File: config.mk
export PLATFORM = asap7
export DESIGN_NAME = seq_ripple_adder
export DESIGN_NICKNAME = d
export VERILOG_FILES = /design/src/rtl/seq_ripple_adder.sv
export SDC_FILE = /design/constraint.sdc
export NUM_CORES = 1
export LEC_CHECK = 0
export BUFFER_PORTS_ARGS = -buffer_cell BUFx2_ASAP7_75t_R
export CORE_ASPECT_RATIO = 1.5
export CORE_UTILIZATION = 30
export CORNER = TC
export CTS_CLUSTER_DIAMETER = 15
export DETAILED_ROUTE_END_ITERATION = 12
export PLACE_DENSITY = 0.58
export SETUP_SLACK_MARGIN = 10.0
export SLEW_MARGIN = 20
export SYNTH_ARGS = -nofsm -noshare
export SYNTH_HDL_FRONTEND = slang
export SYNTH_SLANG_ARGS = --single-unit
File: constraint.sdc
# times in ps, capacitances in fF
create_clock -name clk -period 880 [get_ports clk]
set_input_delay 44 -clock clk [delete_from_list [all_inputs] [get_ports clk]]
set_output_delay 44 -clock clk [all_outputs]
set_load 2 [all_outputs]
File: src/rtl/seq_ripple_adder.sv
// rtl/seq_ripple_adder.sv - multi-cycle adder/subtractor, SLICE bits rippled per clock
module seq_ripple_adder #(
   parameter int WIDTH = 8,
   parameter int SLICE = 2
) (
   input  logic             clk,
   input  logic             rst_n,
   input  logic [WIDTH-1:0] a,
   input  logic [WIDTH-1:0] b,
   input  logic             cin,
   input  logic             sub,
   input  logic             in_valid,
   output logic             in_ready,
   output logic [WIDTH-1:0] sum,
   output logic             cout,
   output logic             ovf,
   output logic             out_valid,
   input  logic             out_ready
);

   localparam int N  = WIDTH / SLICE;
   localparam int IW = (N > 1) ? $clog2(N) : 1;

   localparam logic [1:0] IDLE = 2'd0;
   localparam logic [1:0] CALC = 2'd1;
   localparam logic [1:0] DONE = 2'd2;

   logic [1:0]       state;
   logic [IW-1:0]    idx;
   logic [WIDTH-1:0] opa;
   logic [WIDTH-1:0] opb;
   logic             carry;

   logic [SLICE-1:0] a_sl;
   logic [SLICE-1:0] b_sl;
   logic [SLICE-1:0] s_sl;
   logic             rc;
   logic             c_out;
   logic             c_msb;

   assign in_ready  = (state == IDLE);
   assign out_valid = (state == DONE);

   // c_msb keeps the carry entering the top stage; only meaningful on the last slice
   always_comb begin
      a_sl  = opa[idx*SLICE +: SLICE];
      b_sl  = opb[idx*SLICE +: SLICE];
      s_sl  = '0;
      rc    = carry;
      c_msb = carry;
      for (int k = 0; k < SLICE; k++) begin
         c_msb   = rc;
         s_sl[k] = a_sl[k] ^ b_sl[k] ^ rc;
         rc      = (a_sl[k] & b_sl[k]) | (rc & (a_sl[k] ^ b_sl[k]));
      end
      c_out = rc;
   end

   always_ff @(posedge clk or negedge rst_n) begin
      if (!rst_n) begin
         state <= IDLE;
         idx   <= '0;
         opa   <= '0;
         opb   <= '0;
         carry <= 1'b0;
         sum   <= '0;
         cout  <= 1'b0;
         ovf   <= 1'b0;
      end else begin
         case (state)
            IDLE: begin
               if (in_valid) begin
                  // subtraction is a + ~b + 1, so the carry-in is forced high
                  opa   <= a;
                  opb   <= b ^ {WIDTH{sub}};
                  carry <= sub | cin;
                  idx   <= '0;
                  state <= CALC;
               end
            end
            CALC: begin
               sum[idx*SLICE +: SLICE] <= s_sl;
               carry                   <= c_out;
               if (idx == IW'(N - 1)) begin
                  cout  <= c_out;
                  ovf   <= c_out ^ c_msb;
                  idx   <= '0;
                  state <= DONE;
               end else begin
                  idx <= idx + 1'b1;
               end
            end
            DONE: begin
               if (out_ready) state <= IDLE;
            end
            default: state <= IDLE;
         endcase
      end
   end

endmodule
# Word-level counts from Yosys, hierarchy flattened
# Cells that the tools add are included.
# totals
register_bits	31
inputBits	22
out_inout_bits	12
wordCells	49
# classes
n_addsub	2
n_eq_ne	6
shifts	4
n_mux	10
n_bitwise	13
reduce_logical	6
# ops
cell	count
3-bit negation with 34-bit output	1
2-bit by 34-bit variable shift with 8-bit output (first input constant)	1
2-bit by 34-bit variable part select with 8-bit output	1
8-bit by 4-bit variable part select with 2-bit output	2
2-bit 2-to-1 mux	5
8-bit bitwise mux	1
8-bit bitwise XOR	1
2-bit one-hot mux with 3 select lines	1
2-bit AND reduction	3
1-bit bitwise XOR	5
1-bit AND	4
2-bit equality test (second input constant)	2
2-bit != test (second input constant)	2
2-bit one-hot mux with 2 select lines	1
1-bit bitwise OR	3
3-bit AND reduction	1
2-bit by 1-bit adder with 2-bit output (second input constant)	1
2-bit by 1-bit equality test with 1-bit output (second input constant)	1
2-bit logical NOT	1
2-bit by 1-bit != test with 1-bit output (second input constant)	1
1-bit one-hot mux with 2 select lines	1
2-bit nonzero test	1
1-bit 2-to-1 mux	1

# Depth between registers and ports, before layout
# Gate-level depths: netlist (run 1).
# logic_depth
depth_word	7
mapped_depth	10
mapped_depth_nobuf	8

# Worst setup path before layout (run 1)
# OpenSTA, ideal clock, no wires.
# synth_timing
kind	flip-flop to flip-flop
startpoint	register idx[1]
endpoint	register sum[1]
setup_ps	18.8
arrival_time_ps	343.1
t_required_ps	861.2
path_slack_ps	518.2
stages_incl_launch_ff	9
n_path_buf	2
synth_period_minus_slack_ps	361.8
path_cell_list	DFFASRHQNx1 > BUFx4f > BUFx4f > OA211x2 > AO21x1 > FAx1 > FAx1 > AND4x1 > AO21x2
# synth_between
elab_chain_len	7
word_cells_on_any_way	13
cone_classes	add/sub (1); shift (4); mux (1); bitwise (7)
# synth_rtl
element	line_no	text
from (decl)	29	logic [IW-1:0] idx;
from (signal assigned)	90	idx <= idx + 1'b1;
8-bit by 4-bit variable part select with 2-bit output, on equally long branches	46, 47	
1-bit bitwise XOR	53, 54	
1-bit AND	54	rc = (a_sl[k] & b_sl[k]) | (rc & (a_sl[k] ^ b_sl[k]));
1-bit bitwise OR	54	
1-bit bitwise XOR	53	s_sl[k] = a_sl[k] ^ b_sl[k] ^ rc;
2-bit by 34-bit variable part select with 8-bit output	82	sum[idx*SLICE +: SLICE] <= s_sl;
8-bit bitwise mux (*)	82	
to (signal, indexed assignment)	82	
to (decl)	14	output logic [WIDTH-1:0] sum,
# Mark *: on every way between the ends. The rest lies on a longest branch, timed or not.
# A chain may end at the register's enable or synchronous reset.

# Worst setup path after layout (run 1)
# layout_timing
startpoint	register idx[1]
endpoint	register sum[5]
# The elaborated chain is that of the path after synthesis.

==> metrics.txt, run 1 <==
synthesized flop and latch total 31; vias per cell between 4 and 5; simple-gate share of the synthesized area 0.178; Slew Viols, Final 0; worst vdd ir 1620 uV; Clock Power Share 0.118; synthesized area about 25 sq um; critical path data required time 917 ps; Final Hold Vio Count 0; setup TNS 0 ps; Antenna diodes 0; TritonCTS buffer count 5; Startpoint Class flop; post-synthesis compound-gate area fraction 0.185; die area ~120 sq um; sequential share of the synthesized area 0.473; Min Clock Period, post-route ~430 ps; Main synth FF type DFFASRHQNx1; worst hold path type in2reg; GP Congestion 0.521; grt total ovfl 0; Yosys top cell by area DFFASRHQNx1; xor/xnor cell area share of the yosys netlist 0.0581; drc violations 0; yosys warns 1; post_cts resized 0; Final period util 0.489; Layout Utilization 0.384; combinational power share 0.526; io pins 34; via count 1506; Power Dens Cells about 8500 mW/mm^2; GRT Util Overall 0.0437; post-synthesis async set-or-reset flop share 1.00; run status finished clean; DRT Pass-1 Iters 2; Critical Path Fanout Max 20; maxcap violations 0; vias in the first global route approximately 1.5k; switching share of power 0.378; TritonCTS clock tree built; Initial Utilization 0.311; clock sinks 31; fmax 2320 MHz; Reg power frac 0.356; critical path arrival roughly 470 ps; top cells by area, synth DFFASRHQNx1, OA21x2, NAND2x1, AO21x1, INVx1; row cnt 40; clock-pin slew of the registers on the worst-case setup and hold paths about 20 ps; wirelength, routed around 410 microns; post-DP HPWL between 300 and 400 microns; clk buf depth 2; Avg Synthesized Cell Area 0.147 sq um; Slew headroom 0.465; unrepaired setup endpoints after global routing no; Setup Skew 2.63 ps; WHS ~9.5 ps; H-tree levels 2; leak pwr 18.6 nW; share of cells above drive strength 1 0.390; Setup Viol. Count Final 0; P_sw ~98 uW; path type of the worst setup path reg2reg; Die Ht 13.1 microns; Internal Power about 160 uW; R2R Setup Slk 450 ps; first-pass GRT wire length 689 microns; synthesized instance count 169; chip width around 9.4 microns; Slew @ Worst Pin around 170 ps; post-synth top area share 0.473; post-CTS setup buffers 0; Area Overhead vs Synth 23.4%; fin nets 254; hold_buf cts 0; total power draw between 200 and 300 uW; Unique masters post-synth 29; CP Capture Type flop; Buffers on Ports 33; Root Driver BUFx4; adder-cell share of the synthesized area 0.0164; largest family of logic cells by synthesized area compound AO/OA/AOI/OAI gates; number of routed nets with antenna violations 0; largest net degree at the start of global routing 32; worst skew pair latency about 53 ps; DR WL/cell approximately 1.3 microns; drt initial violations 17; total core area around 80 sq um
==> cell families (layout without fill, tap and decap cells) <==
group / after synthesis / after routing
flops: 31 / 31
xor+xnor: 9 / 9
compound gates: 45 / 45
buf+inv: 33 / 65
other cells: 1 / 31
fa+ha+maj: 2 / 2
simple gates: 48 / 48
==> stage by stage <==
stage / cell area, sq um / worst slack, ps / cells
2_1_floorplan: 26.2 / 518 / 199
3_3_place_gp: 29.8 / 459 / 303
3_5_place_dp: 29.8 / 451 / 303
4_1_cts: 30.6 / 447 / 311
5_1_grt: 30.6 / 427 / 311
6_report: 30.6 / 450 / 311
==> worst max-delay path, cell delays in order, from the launching register on <==
cell,delay (ps)
DFFASRHQNx1,117
INVx1,64
OAI21x1,17
AO21x1,28
FAx1,42
FAx1,85
AND4x1,41
AO21x2,18
==> worst paths after layout <==
check,start,to,cells after the start
worst max-delay path,idx[1],sum[5],7
worst min-delay path,a[3],opa[3],2
worst max register to register,idx[1],sum[5],7
worst min register to register,sum[0],sum[0],1
max in group asynchronous,rst_n,idx[0],1
min in group asynchronous,rst_n,carry,1
==> state kept, by name, summed over array words and instances (netlist names) <==
signal,cells
idx,2
cout,1
opb,8
sum,8
state,2
opa,8
ovf,1
carry,1
==> cells in the mapped netlist (2+ instances only) <==
library cell  instances
OA211x2               5
XNOR2x2               3
OAI21x1               2
BUFx4f                2
OR2x2                 3
AOI21x1               2
AO21x2                4
NOR2x1               10
BUFx2                 2
AO21x1               14
AND2x2                7
AND4x1                4
OR3x1                 2
DFFASRHQNx1          31
INVx1                23
XOR2x2                6
OA21x2               16
FAx1                  2
BUFx6f                5
NAND2x1              17
==> power by group through the flow <==
stage | logic, mW | clock network (mW) | registers (mW)
6_report | 0.136 | 0.0306 | 0.0922
5_1_grt | 0.144 | 0.0325 | 0.0941
4_1_cts | 0.138 | 0.0313 | 0.0926
3_5_place_dp | 0.138 | 0 | 0.0937
3_3_place_gp | 0.137 | 0 | 0.0939
2_1_floorplan | 0.130 | 0 | 0.0856
==> cells in the final DEF, fill, tap and decap left out, drive strengths merged <==
cell        n
OR3         2
OR2         3
XOR2        6
OA211       5
NAND2      18
OAI21       2
AO221       1
AO32        1
AND4        5
AOI21       2
OA21       16
TIEHI      31
INV        24
AND3        1
OR4         1
NOR2       10
AO21       18
XNOR2       3
DFFASRHQN  31
BUF        41
FA          2
AND2        8
==> layout make-up <==
type	count	area (sq um)
multi-input cells	104	10.9
repair buffers	33	2.41
flip-flops and latches	31	11.8
inverters	24	1.08
fillers	410	49.3
tie cells	31	1.36
well taps	80	2.33
clock buffers	8	0.860
==> per-layer routing <==
metal  track usage  up-vias  wire (microns)
M1               -      628               -
M2          0.0851      792             153
M3          0.0855       63             198
M4          0.0184       23              30
M5          0.0259        0              26
M6               0        0               0
M7               0        -               0
Note: power is estimated with default switching activity, not from simulation.
==> run 2, diff against run 1 <==
ABC_AREA = 1   (was unset)
PLACE_DENSITY = 0.59   (was 0.58)
clock period = 395 ps   (was 880 ps; I/O delays follow)
==> metrics.txt, run 2 <==
DP Area 31.9 sq um (+7.0%); io pins 34 (unchanged); post-DP HPWL 386 microns (+20%); leak pwr 20.1 nW (+8.2%); clk buf depth 2 (unchanged); final instance area 33.9 sq um (+11%); unrepaired setup endpoints after global routing no; Slew @ Worst Pin 168 ps (-2.91 ps); vias in the first global route 1746 (+14%); critical path data required time 431 ps (-486 ps); Reg-to-Reg Start idx[1]; Unique masters post-synth 26 (-10%); Clock Power Share 0.090 (-0.028); run status finished clean; Initial Utilization 0.308 (-0.00312); count leader, synth DFFASRHQNx1; GP Congestion 0.534 (+2.6%); Antenna diodes 0 (unchanged); fmax 2820 MHz (+21%); P_sw 272 uW (+180%); Area Overhead vs Synth 27.6%; Crit. Startpoint idx[1]; share of cells above drive strength 1 0.326 (-0.0639); Reg power frac 0.328 (-0.028); top cells by area, synth DFFASRHQNx1, OAI21x1, NAND2x1, XNOR2x2, AO21x1; largest family of logic cells by synthesized area compound AO/OA/AOI/OAI gates; Yosys top cell by area DFFASRHQNx1; synthesized area 26.6 sq um (+7.0%); worst vdd ir 3190 uV (+97%); via count 1675 (+11%); grt total ovfl 0 (unchanged); combinational power share 0.582 (+0.056); H-tree levels 2 (unchanged); Avg Synthesized Cell Area 0.151 sq um (+2.7%); first-pass GRT wire length 796 microns (+16%); post-synth top area share 0.442 (-0.0309); GRT Max-Usage Layer M3; post-synthesis compound-gate area fraction 0.198 (+0.0132); fillcell total 476 (+16%); TritonCTS buffer count 5 (unchanged); Min Clock Period, post-route 355 ps (-75.6 ps); most frequent cells in the layout BUFx2, DFFASRHQNx1, TIEHIx1; post_cts resized 0 (unchanged); Multi-input gate area 12.2 sq um (+12%); Final period util 0.898 (+0.409); Critical Path Fanout Max 5 (-75%); Slew Viols, Final 0 (unchanged); total core area 86.3 sq um (+8.1%); M3 GRT Util 0.108 (+0.0226); GR Util M2 0.0914 (+0.00624); DRT Pass-1 Iters 2 (unchanged); Internal Power 319 uW (+98%); Setup Viol. Count Final 0 (unchanged); Main synth FF type DFFASRHQNx1; simple-gate share of the synthesized area 0.191 (+0.0136); drt initial violations 33 (+16); Startpoint Class flop; Root Driver BUFx4; CP Capture Type flop; wirelength, routed 463 microns (+13%); TritonCTS clock tree built; synthesized instance count 176 (+4.1%); number of routed nets with antenna violations 0 (unchanged); Seq. cell area 11.8 sq um (unchanged); DR WL/cell 1.34 microns (+2.0%); Slew headroom 0.474 (+0.00911); Power Dens Cells 17400 mW/mm^2 (+110%); drc violations 0 (unchanged); vias per cell 4.86 (+0.26%); row cnt 42 (+5.0%); xor/xnor cell area share of the yosys netlist 0.0543 (-0.00379); Die Ht 13.5 microns (+2.9%); yosys warns 1 (unchanged); top cells by count, synth DFFASRHQNx1, OAI21x1, INVx1, NAND2x1, AO21x1; path type of the worst setup path reg2reg; R2R depth 10 (+3); Top Registers opa x8, opb x8, sum x8; die area 131 sq um (+5.7%); critical path arrival 391 ps (-77 ps); chip width 9.69 microns (+2.7%); clock-pin slew of the registers on the worst-case setup and hold paths 18 ps (about the same); crit path cell chain INVx4 -> NAND2x2 -> INVx1 -> AOI22x1 -> NAND2x1 -> FAx1 -> FAx1 -> INVx1 -> OR3x1 -> NAND2x1; worst skew pair latency 53 ps (about the same); worst hold path type in2async; switching share of power 0.460 (+0.0820); Final Hold Vio Count 0 (unchanged); commonest non-fill, non-tap cell in the layout BUFx2; post-synthesis async set-or-reset flop share 1.00 (unchanged); largest net degree at the start of global routing 32 (unchanged); maxcap violations 0 (unchanged); CP peak stage delay 75 ps (-42 ps); Setup Skew 2.33 ps (-0.300 ps); adder-cell share of the synthesized area 0.0154 (-0.00107); Critical-path top delay cell DFFASRHQNx1; GR Util M4 0.0159 (-0.00246); GRT Util Overall 0.0494 (+0.00574); sequential share of the synthesized area 0.442 (-0.0309); setup TNS 0 ps (unchanged); fin nets 286 (+13%); synthesized flop and latch total 31 (unchanged); clock sinks 31 (unchanged); Buffers on Ports 33 (unchanged)
==> run 2: changes by cell type after synthesis, sizes merged, moves of 5 or more <==
cell | previous run | this run
OA211 | 5 | 0
OA21 | 16 | 0
XNOR2 | 3 | 8
NAND2 | 18 | 28
OAI21 | 2 | 24
AND4 | 5 | 0
NOR2 | 10 | 15
OAI22 | 0 | 5
AND2 | 8 | 1
XOR2 | 6 | 1
==> run 2: cell type report <==
class,count,area share
Inverter,26,0.0378
Tap cell,84,0.0722
Timing Repair Buffer,57,0.127
Clock buffer,6,0.0172
Sequential cell,31,0.346
Multi-Input combinational cell,110,0.360
Tie cell,31,0.0400
==> run 2: what timing repair did <==
item | CTS | global route
setup buffers | 0 | 1
hold buffers | 18 | 0
endpoints found under the setup margin | 0 | 3
hold endpoints to repair | 48 | 0
==> run 2: metal layers <==
layer	vias to the layer above	wire, microns
M2	902	158
M1	689	-
M6	0	0
M7	-	0
M3	62	253
M5	0	25
M4	22	26
==> run 2: through the flow <==
step	hold slack, ps	util	power [mW]	setup slack, ps	cells
floorplan	-1.41	-	0.497	50.2	206
global placement	45.1	0.369	0.537	27.3	320
detailed placement	45.6	0.369	0.539	19.5	320
CTS	2.37	0.391	0.594	17.3	344
global route	1.55	0.393	0.622	23.5	345
finish	1.09	0.393	0.591	40.3	345
==> run 2: kinds of logic after synthesis <==
logic type / count (synthesis)
AO/OA/AOI/OAI: 47
XOR/XNOR: 9
adder cells (fa/ha/maj): 2
buffers and inverters: 34
flip-flops: 31
other: 1
AND/OR/NAND/NOR: 52
==> run 2: final timing paths <==
kind / endpoint / slack, ps
setup / recovery: sum[3] / 40
hold / removal: cout / 1
setup reg to reg: sum[3] / 40
hold reg to reg: opa[4] / 56
max in group asynchronous: opa[4] / 362
min in group clk: opa[7] / 3
==> run 2: critical path, delay by kind of cell, from the launching register on <==
kind                       cells  cell delay (ps)
and+or+nand+nor                4               82
AOI/OAI and AO/OA              1               19
buffers and inverters          3               61
adders and majority gates      2               98
DFF                            1               75
==> run 2: power by group through the flow <==
stage	Sequential (mW)	Clock, mW	Combinational [mW]
final	0.194	0.0529	0.344
after global routing	0.197	0.0575	0.367
after CTS	0.197	0.0546	0.342
after detailed placement	0.200	0	0.338
after global placement	0.200	0	0.337
after floorplan	0.187	0	0.311
==> run 3, diff against run 2 <==
HOLD_SLACK_MARGIN = 15.0   (was unset)
==> metrics.txt, run 3 (same netlist as run 2, synthesis figures left out) <==
run status finished clean; total core area 86.3 sq um (unchanged); worst reg2reg endpoint sum[3]; drt initial violations 25 (-24%); commonest non-fill, non-tap cell in the layout BUFx2; Critical Path Fanout Max 5 (unchanged); Slew Viols, Final 0 (unchanged); cell family with most CP delay adder cells; H-tree levels 2 (unchanged); crit path cell chain INVx4 -> NAND2x2 -> INVx1 -> AOI22x1 -> NAND2x1 -> FAx1 -> FAx1 -> INVx1 -> OR3x1 -> NAND2x1; chip width 9.69 microns (unchanged); Final period util 0.898 (about the same); Top Registers opa x8, opb x8, sum x8; WHS 16.3 ps (+15.3 ps); Initial Utilization 0.308 (unchanged); Setup Viol. Count Final 0 (unchanged); most frequent cells in the layout BUFx2, DFFASRHQNx1, TIEHIx1; Setup Skew 2.43 ps (+0.0982 ps); DRT Pass-1 Iters 2 (unchanged); Root Driver BUFx4; final setup margin 40.2 ps (-0.0453 ps); GP Congestion 0.534 (unchanged); maxcap violations 0 (unchanged); worst skew pair latency 53 ps (about the same); largest net degree at the start of global routing 32 (unchanged); row cnt 42 (unchanged); Final Hold Vio Count 0 (unchanged); clock-pin slew of the registers on the worst-case setup and hold paths 18 ps (about the same); post-DP HPWL 386 microns (unchanged); vias per cell 4.76 (-2.1%); unrepaired setup endpoints after global routing no; first-pass GRT wire length 840 microns (+5.5%); grt total ovfl 0 (unchanged); R2R Setup Slk 40 ps (about the same); Setup Slack @ Placement 19.5 ps (unchanged); path type of the worst setup path reg2reg; Power Dens Cells 17000 mW/mm^2 (-2.4%); Slew headroom 0.470 (-0.00388); fmax 2820 MHz (about the same); DR WL/cell 1.30 microns (-2.9%); GRT Util Overall 0.0518 (+0.00239); total power draw 610 uW (+3.2%); critical path arrival 391 ps (about the same); TritonCTS clock tree built; CP peak stage delay 75 ps (about the same); Min Clock Period, post-route 355 ps (+0.0453 ps); Antenna diodes 0 (unchanged); CP Capture Type flop; drc violations 0 (unchanged); worst vdd ir 3400 uV (+6.7%); fin nets 313 (+9.4%); Layout Utilization 0.416 (+0.0228); DP Area 31.9 sq um (unchanged); critical path data required time 431 ps (about the same); worst hold path type in2async; Die Ht 13.5 microns (unchanged); Reg-to-Reg Start idx[1]; share of cells above drive strength 1 0.389 (+0.0632); leak pwr 22.0 nW (+9.3%); TritonCTS buffer count 5 (unchanged); wirelength, routed 485 microns (+4.8%); Area Overhead vs Synth 35.1%; fillcell total 491 (+3.2%); setup TNS 0 ps (unchanged); clk buf depth 2 (unchanged); vias in the first global route 1913 (+9.6%); io pins 34 (unchanged); Placed Cells 320 (unchanged); number of routed nets with antenna violations 0 (unchanged); die area 131 sq um (unchanged); CP Depth 10 (unchanged); Startpoint Class flop; via count 1769 (+5.6%); final instance area 35.9 sq um (+5.8%); Critical-path top delay cell DFFASRHQNx1; R2R depth 10 (unchanged); post_cts resized 0 (unchanged); Slew @ Worst Pin 170 ps (+1.24 ps); Buffers on Ports 33 (unchanged); Non-Filler Instances 372 (+7.8%); crit path buf inv count 3 (unchanged); clock sinks 31 (unchanged)
## run 3: changes by cell type in the layout (fill, tap and decap cells not counted)
cell and change:
BUFx2 +27
## run 3: timing repair
action                                  CTS  global route
setup buffers                             0             1
hold buffers                             45             0
endpoints found under the setup margin    0             3
hold endpoints to repair                 49             0
## run 3: worst max-delay path by stage
stage / from / endpoint
after floorplan: idx[1] / sum[1]
after global placement: idx[0] / sum[1]
after detailed placement: idx[0] / sum[3]
after CTS: idx[0] / sum[3]
after global routing: idx[1] / sum[3]
final: idx[1] / sum[3]
## run 3: worst reg2reg max path: stages, from the launching register on
cell and delay (ps):
DFFASRHQNx1 75, INVx4 16, NAND2x2 20, INVx1 21
AOI22x1 19, NAND2x1 16, FAx1 42, FAx1 56
INVx1 25, OR3x1 35, NAND2x1 12
## run 3: area by class of cell
type	instances	area, sq um	share of cell area
Sequential cell	31	11.8	0.327
Clock buffer	6	0.583	0.0162
Multi-Input combinational cell	110	12.2	0.340
Timing Repair Buffer	84	6.27	0.175
Tie cell	31	1.36	0.0378
Inverter	26	1.28	0.0357
Tap cell	84	2.45	0.0682
## run 3: routing by layer
layer | share of wire | wire length [microns] | up-vias | global-route usage
M7 | 0 | 0 | - | 0
M6 | 0 | 0 | 0 | 0
M5 | 0.052 | 25 | 0 | 0.0237
M4 | 0.045 | 22 | 22 | 0.0159
M3 | 0.56 | 272 | 57 | 0.118
M2 | 0.34 | 164 | 947 | 0.0925
M1 | - | - | 743 | -
## run 3: power by group
group	internal, mW	total [mW]	leakage [nW]	switching, mW
registers	0.157	0.194	5.27	0.0373
clock network	0.0253	0.0531	0.665	0.0277
logic	0.151	0.363	16.0	0.212
total	0.333	0.610	22.0	0.277
